--- src/rtl/olq_pkg.sv ---
// olq_pkg: node type and sizing helper shared by the open-list queue files.
package olq_pkg;
  localparam int DEF_F = 32;
  localparam int DEF_I = 16;
  localparam int DEF_J = 16;
  typedef struct packed {
    logic [DEF_F-1:0] f;
    logic [DEF_I-1:0] i;
    logic [DEF_J-1:0] j;
  } node_t;
  function automatic int cnt_w(input int q);
    return $clog2(q + 1);
  endfunction
endpackage

--- src/rtl/olq_cell.sv ---
// olq_cell: one sorted-queue slot choosing hold, shift-up, shift-down or load-new each cycle.
module olq_cell
  import olq_pkg::*;
#(
  parameter int W = 64,
  parameter int FW = 32,
  parameter bit HEAD = 1'b0
) (
  input  logic         CLK,
  input  logic         RSTn,
  input  logic         wr,
  input  logic         rd,
  input  logic         lt_prev,
  input  logic         lt_next,
  input  logic         prev_occ,
  input  logic         next_occ,
  input  logic [W-1:0] prev_d,
  input  logic [W-1:0] next_d,
  input  logic [W-1:0] new_d,
  output logic         occ,
  output logic [W-1:0] d,
  output logic         lt
);
  logic         n_occ;
  logic [W-1:0] n_d;
  // lt: the new node belongs at or below this slot (strictly smaller f, or slot free)
  assign lt = !(occ && d[W-1 -: FW] <= new_d[W-1 -: FW]);
  always_comb begin
    n_d   = (rd && wr) ? (!lt_next ? next_d : ((HEAD || !lt) ? new_d : d))
          : rd ? next_d
          : (wr && lt) ? (lt_prev ? prev_d : new_d)
          : d;
    n_occ = (rd && wr) ? (!lt_next ? next_occ : ((HEAD || !lt) ? 1'b1 : occ))
          : rd ? next_occ
          : (wr && lt) ? (lt_prev ? prev_occ : 1'b1)
          : occ;
  end
  always_ff @(posedge CLK) begin
    if (RSTn) begin
      occ <= 1'b0;
      d   <= '0;
    end else begin
      occ <= n_occ;
      d   <= n_d;
    end
  end
endmodule

--- src/rtl/open_list_queue.sv ---
// open_list_queue: min-f priority queue for the A* open list; one-cycle sorted insert and pop.
// Define OLQ_VALID_QUAL_EN to require i_valid=1 for requests to be accepted.
module open_list_queue
  import olq_pkg::*;
#(
  parameter int QUEUE_SIZE = 10,
  parameter int DATA_WIDTH = 32,
  parameter int MAP_WIDTH  = 16,
  parameter int MAP_HEIGHT = 16
) (
  input  logic                  CLK,
  input  logic                  RSTn,
  input  logic                  i_wrt,
  input  logic                  i_read,
  input  logic                  i_valid,
  input  logic [DATA_WIDTH-1:0] i_node_f,
  input  logic [MAP_WIDTH-1:0]  i_node_i,
  input  logic [MAP_HEIGHT-1:0] i_node_j,
  output logic                  o_empty,
  output logic                  o_full,
  output logic                  o_valid,
  output logic [DATA_WIDTH-1:0] o_node_f,
  output logic [MAP_WIDTH-1:0]  o_node_i,
  output logic [MAP_HEIGHT-1:0] o_node_j
);
  localparam int NW = DATA_WIDTH + MAP_WIDTH + MAP_HEIGHT;
  localparam int CW = cnt_w(QUEUE_SIZE);
`ifdef OLQ_VALID_QUAL_EN
  localparam bit QUAL = 1'b1;
`else
  localparam bit QUAL = 1'b0;
`endif
  logic [CW-1:0] cnt;
  logic          wr_acc, rd_acc;
  logic [NW-1:0] new_d;
  // index 0 and QUEUE_SIZE+1 are virtual neighbours beyond the ends of the queue
  logic [NW-1:0] val_x [QUEUE_SIZE+2];
  logic          occ_x [QUEUE_SIZE+2];
  logic          lt_x  [QUEUE_SIZE+2];
  assign o_empty = cnt == '0;
  assign o_full  = cnt == CW'(QUEUE_SIZE);
  assign rd_acc  = i_read && (i_valid || !QUAL) && !o_empty;
  assign wr_acc  = i_wrt && (i_valid || !QUAL) && (!o_full || rd_acc);
  assign new_d   = {i_node_f, i_node_i, i_node_j};
  assign val_x[0] = '0;
  assign occ_x[0] = 1'b0;
  assign lt_x[0]  = 1'b0;
  assign val_x[QUEUE_SIZE+1] = '0;
  assign occ_x[QUEUE_SIZE+1] = 1'b0;
  assign lt_x[QUEUE_SIZE+1]  = 1'b1;
  for (genvar k = 0; k < QUEUE_SIZE; k++) begin : g_cell
    olq_cell #(.W(NW), .FW(DATA_WIDTH), .HEAD(k == 0)) u_cell (
      .CLK      (CLK),
      .RSTn     (RSTn),
      .wr       (wr_acc),
      .rd       (rd_acc),
      .lt_prev  (lt_x[k]),
      .lt_next  (lt_x[k+2]),
      .prev_occ (occ_x[k]),
      .next_occ (occ_x[k+2]),
      .prev_d   (val_x[k]),
      .next_d   (val_x[k+2]),
      .new_d    (new_d),
      .occ      (occ_x[k+1]),
      .d        (val_x[k+1]),
      .lt       (lt_x[k+1])
    );
  end
  always_ff @(posedge CLK) begin
    if (RSTn) begin
      cnt      <= '0;
      o_valid  <= 1'b0;
      o_node_f <= '0;
      o_node_i <= '0;
      o_node_j <= '0;
    end else begin
      cnt     <= cnt + CW'(wr_acc) - CW'(rd_acc);
      o_valid <= rd_acc;
      if (rd_acc) {o_node_f, o_node_i, o_node_j} <= val_x[1];
    end
  end
endmodule

--- config.mk ---
export PLATFORM = asap7
export DESIGN_NAME = open_list_queue
export DESIGN_NICKNAME = d
export VERILOG_FILES = /design/src/rtl/olq_pkg.sv /design/src/rtl/olq_cell.sv /design/src/rtl/open_list_queue.sv
export SDC_FILE = /design/constraint.sdc
export NUM_CORES = 2
export LEC_CHECK = 0
export BUFFER_PORTS_ARGS = -buffer_cell BUFx2_ASAP7_75t_R
export CAP_MARGIN = 0
export CORE_ASPECT_RATIO = 2
export CORE_MARGIN = 0.5
export CORE_UTILIZATION = 45
export CORNER = TC
export DETAILED_ROUTE_END_ITERATION = 16
export PLACE_DENSITY = 0.67
export SLEW_MARGIN = 25
export SYNTH_ARGS = -nofsm -noshare
export SYNTH_HDL_FRONTEND = slang
export SYNTH_SLANG_ARGS = --single-unit
--- constraint.sdc ---
# times in ps, capacitances in fF
create_clock -name CLK -period 620 [get_ports CLK]
set_input_delay 31 -clock CLK [delete_from_list [all_inputs] [get_ports CLK]]
set_output_delay 31 -clock CLK [all_outputs]
set_load 2 [all_outputs]
==> impl_results.md <==
* Synthesized cell area at 0.00111 mm2
* Largest net degree at the start of global routing at 180
* Clk slew on worst S/H paths at 25 ps
* Final period utilization at 93.6%
* M4 Track Usage GR at 2.37%
* CTS Buffer Depth at 3
* Clock Latency Late Sink at 98 ps
* Iter 0 DRT Violations at 3397
* HP Class: in -> reg
* RSZ-0062 raised after global routing: false
* FMAX at 1.72 GHz
* Setup WS pre-CTS at 42.7 ps
* Routed len/inst at 3.25 um
* Initial Utilization at 45.2%
* Final #Nets at 8540
* Setup TNS at 0 ps
* Yosys synthesis warning count at 1
* Syn Area/Cell at 0.121 um2
* Area Growth Syn to Fin at -0.361%
* Worst Path Arrival at 669 ps
* Seq cells post-synth at 719
* Ys async rst share at 0%
* Max cap viols at 0
* Final Power at 13.4 mW
* M2 Use GR at 32.7%
* Fillers at 11823
* Die area at 0.00258 mm2
* Outcome: finished, final reports clean
* Layout Utilization at 45.0%
* Area share of the largest cell type after synthesis at 18.8%
* TritonCTS Buffers at 42
* Actual slew at the worst max-slew pin at 257 ps
* CP cell instances: XOR2x2, OA211x2, AND5x1, AND3x1, AO22x2, OAI21x1, BUFx3, AND2x2, OA21x2, AO221x1
* Placeable core region at 0.00246 mm2
* Area contributors post-synth: DFFHQNx1, OA211x2, BUFx2
* Placed insts at 9038
* Critical path required time at 709 ps
* Worst path top cell family by delay: compound AO/OA/AOI/OAI gates
* # setup viols final at 0
* Hold Fails Final Rpt at 0
* CP max-delay cell: AND2x2
* Vias in the first global route at 76526
* M3 Use GR at 26.2%
* Vias per inst at 10.1
* Die height at 71.4 um
* Vias post-DR at 92483
* Row count at 260
* Clk root buf: BUFx16f
* Clock Skews at 12.3 ps
* Net count after synthesis at 9308
* Multi-input gate area at 777 um2
* WL final at 29700 um
* CP bufs+invs at 1
* Worst Path Max Fanout at 32
* Share of layout cells above drive strength 1 at 38.8%
* Count leader, synth: BUFx2
* Sequential fraction of the synthesis area at 18.8%
* CP Class: reg -> reg
* Setup crit start kind: register
* First-pass GRT wire length at 44100 um
* PostCTS Resize Cnt at 0
* Port bufs at 134
* Power Density at 12000 mW/mm2
* Total track usage at 12.9%
* CP endpoint kind: register
* Top_reg_cell synth: DFFHQNx1
* CTS sink count at 719
* CTS tree: done
* Period minus WS final at 580 ps
* FF+latch area at 210 um2
* Worst path max stage delay at 90 ps
* Worst Setup Slack, final at 39.9 ps
* Area leader, netlist: DFFHQNx1
* Yosys cell types at 48
* Die W at 36.2 um
* IO Pins at 136
* Postcts setup bufs at 0
* Inserted Diodes at 0
* Final HPWL DP at 20600 um
* Htree depth at 2
* Routed Antenna Nets at 0
* Worst vdd ir at 6260 uV
* Layout Cells excl Fill at 9154
* Leakage power at 920 nW
* Mapped Cells at 9238
* GPL Wtd Cong at 0.589
* Slew margin rel. at 19.8%
* DRC violations left at 0
* Grt ovf at 0
* GRT busiest layer: M2
* Fin. max-slew vios at 0
* Most instantiated cells after synthesis: BUFx2, OA211x2, DFFHQNx1
* First-pass DRT Iterations at 6
[where the power goes]
part	leakage [nW]	internal [mW]	switching (mW)
Sequential	163	2.51	0.768
Combinational	722	4.23	4.56
Clock	34.9	0.747	0.558
Total	920	7.49	5.89
[area by class of cell]
cell class	count	area share, %
Multi-Input combinational cell	6566	70.0
Sequential cell	719	18.9
Timing Repair Buffer	459	4.54
Inverter	682	2.71
Clock buffer	60	1.84
Tap cell	651	1.71
Clock inverter	17	0.259
[layer usage]
metal,share of wire [%],routed length (um)
M2,37,11100
M3,48,14300
M4,13,3800
M5,1.6,473
M6,0,0
M7,0,0
[placed cells by master, fill, tap and decap left out, types with 223 or more instances in the layout]
cell type	instances
AND2x2	372
OR3x1	223
AND3x1	390
INVx1	675
DFFHQNx1	711
AO221x1	473
AOI21x1	370
OA21x2	511
AO32x1	352
OA211x2	899
AO21x1	496
OA31x2	292
NAND2x1	544
[logic make-up (layout without fill, tap and decap cells)]
family                   after synthesis  in the layout  share of synthesized area (%)
AO/OA/AOI/OAI                       4103           4103                           47.8
adder cells (fa/ha/maj)               58             58                          0.690
AND/OR/NAND/NOR                     2183           2183                           18.0
flip-flops                           719            719                           18.8
XOR/XNOR                             222            222                           3.21
buffers and inverters               1953           1218                           11.4
[what timing repair did]
action / CTS / global route
hold buffers: 25 / 0
hold endpoints to repair: 30 / 0
endpoints found under the setup margin: 0 / 0
[stage by stage]
| step | hold slack, ps | instance area [um2] |
|---|---|---|
| 6_report | 9.74 | 1110 |
| 5_1_grt | 6.68 | 1110 |
| 4_1_cts | 0.140 | 1100 |
| 3_5_place_dp | 70.7 | 1080 |
| 3_3_place_gp | 68.9 | 1080 |
| 2_1_floorplan | 66.1 | 1110 |
[worst register-to-register path, stage delays in order (launching register included)]
cell      delay, ps
DFFHQNx1         79
XOR2x2           44
OA211x2          30
AND5x1           54
AND3x1           49
AO22x2           57
OAI21x1          30
BUFx3            39
AND2x2           96
OA21x2           67
AO221x1          29
[flip-flops by register name, summed over array words and instances, names as in the netlist]
register / count
g_cell.u_cell.occ: 10
o_valid: 1
o_node_j: 16
cnt: 4
g_cell.u_cell.d: 640
o_node_i: 16
o_node_f: 32
[worst paths after layout]
check | from | end | slack [ps] | depth (start not counted)
hold / removal | i_node_j[11] | g_cell[1].u_cell.d[11]$_SDFFE_PP0P_ | 10 | 4
setup / recovery | g_cell[1].u_cell.d[59]$_SDFFE_PP0P_ | g_cell[2].u_cell.d[57]$_SDFFE_PP0P_ | 40 | 10
setup reg to reg | g_cell[1].u_cell.d[59]$_SDFFE_PP0P_ | g_cell[2].u_cell.d[57]$_SDFFE_PP0P_ | 40 | 10
hold reg to reg | g_cell[1].u_cell.d[15]$_SDFFE_PP0P_ | g_cell[1].u_cell.d[15]$_SDFFE_PP0P_ | 70 | 1
Note: power is estimated with default switching activity, not from simulation.
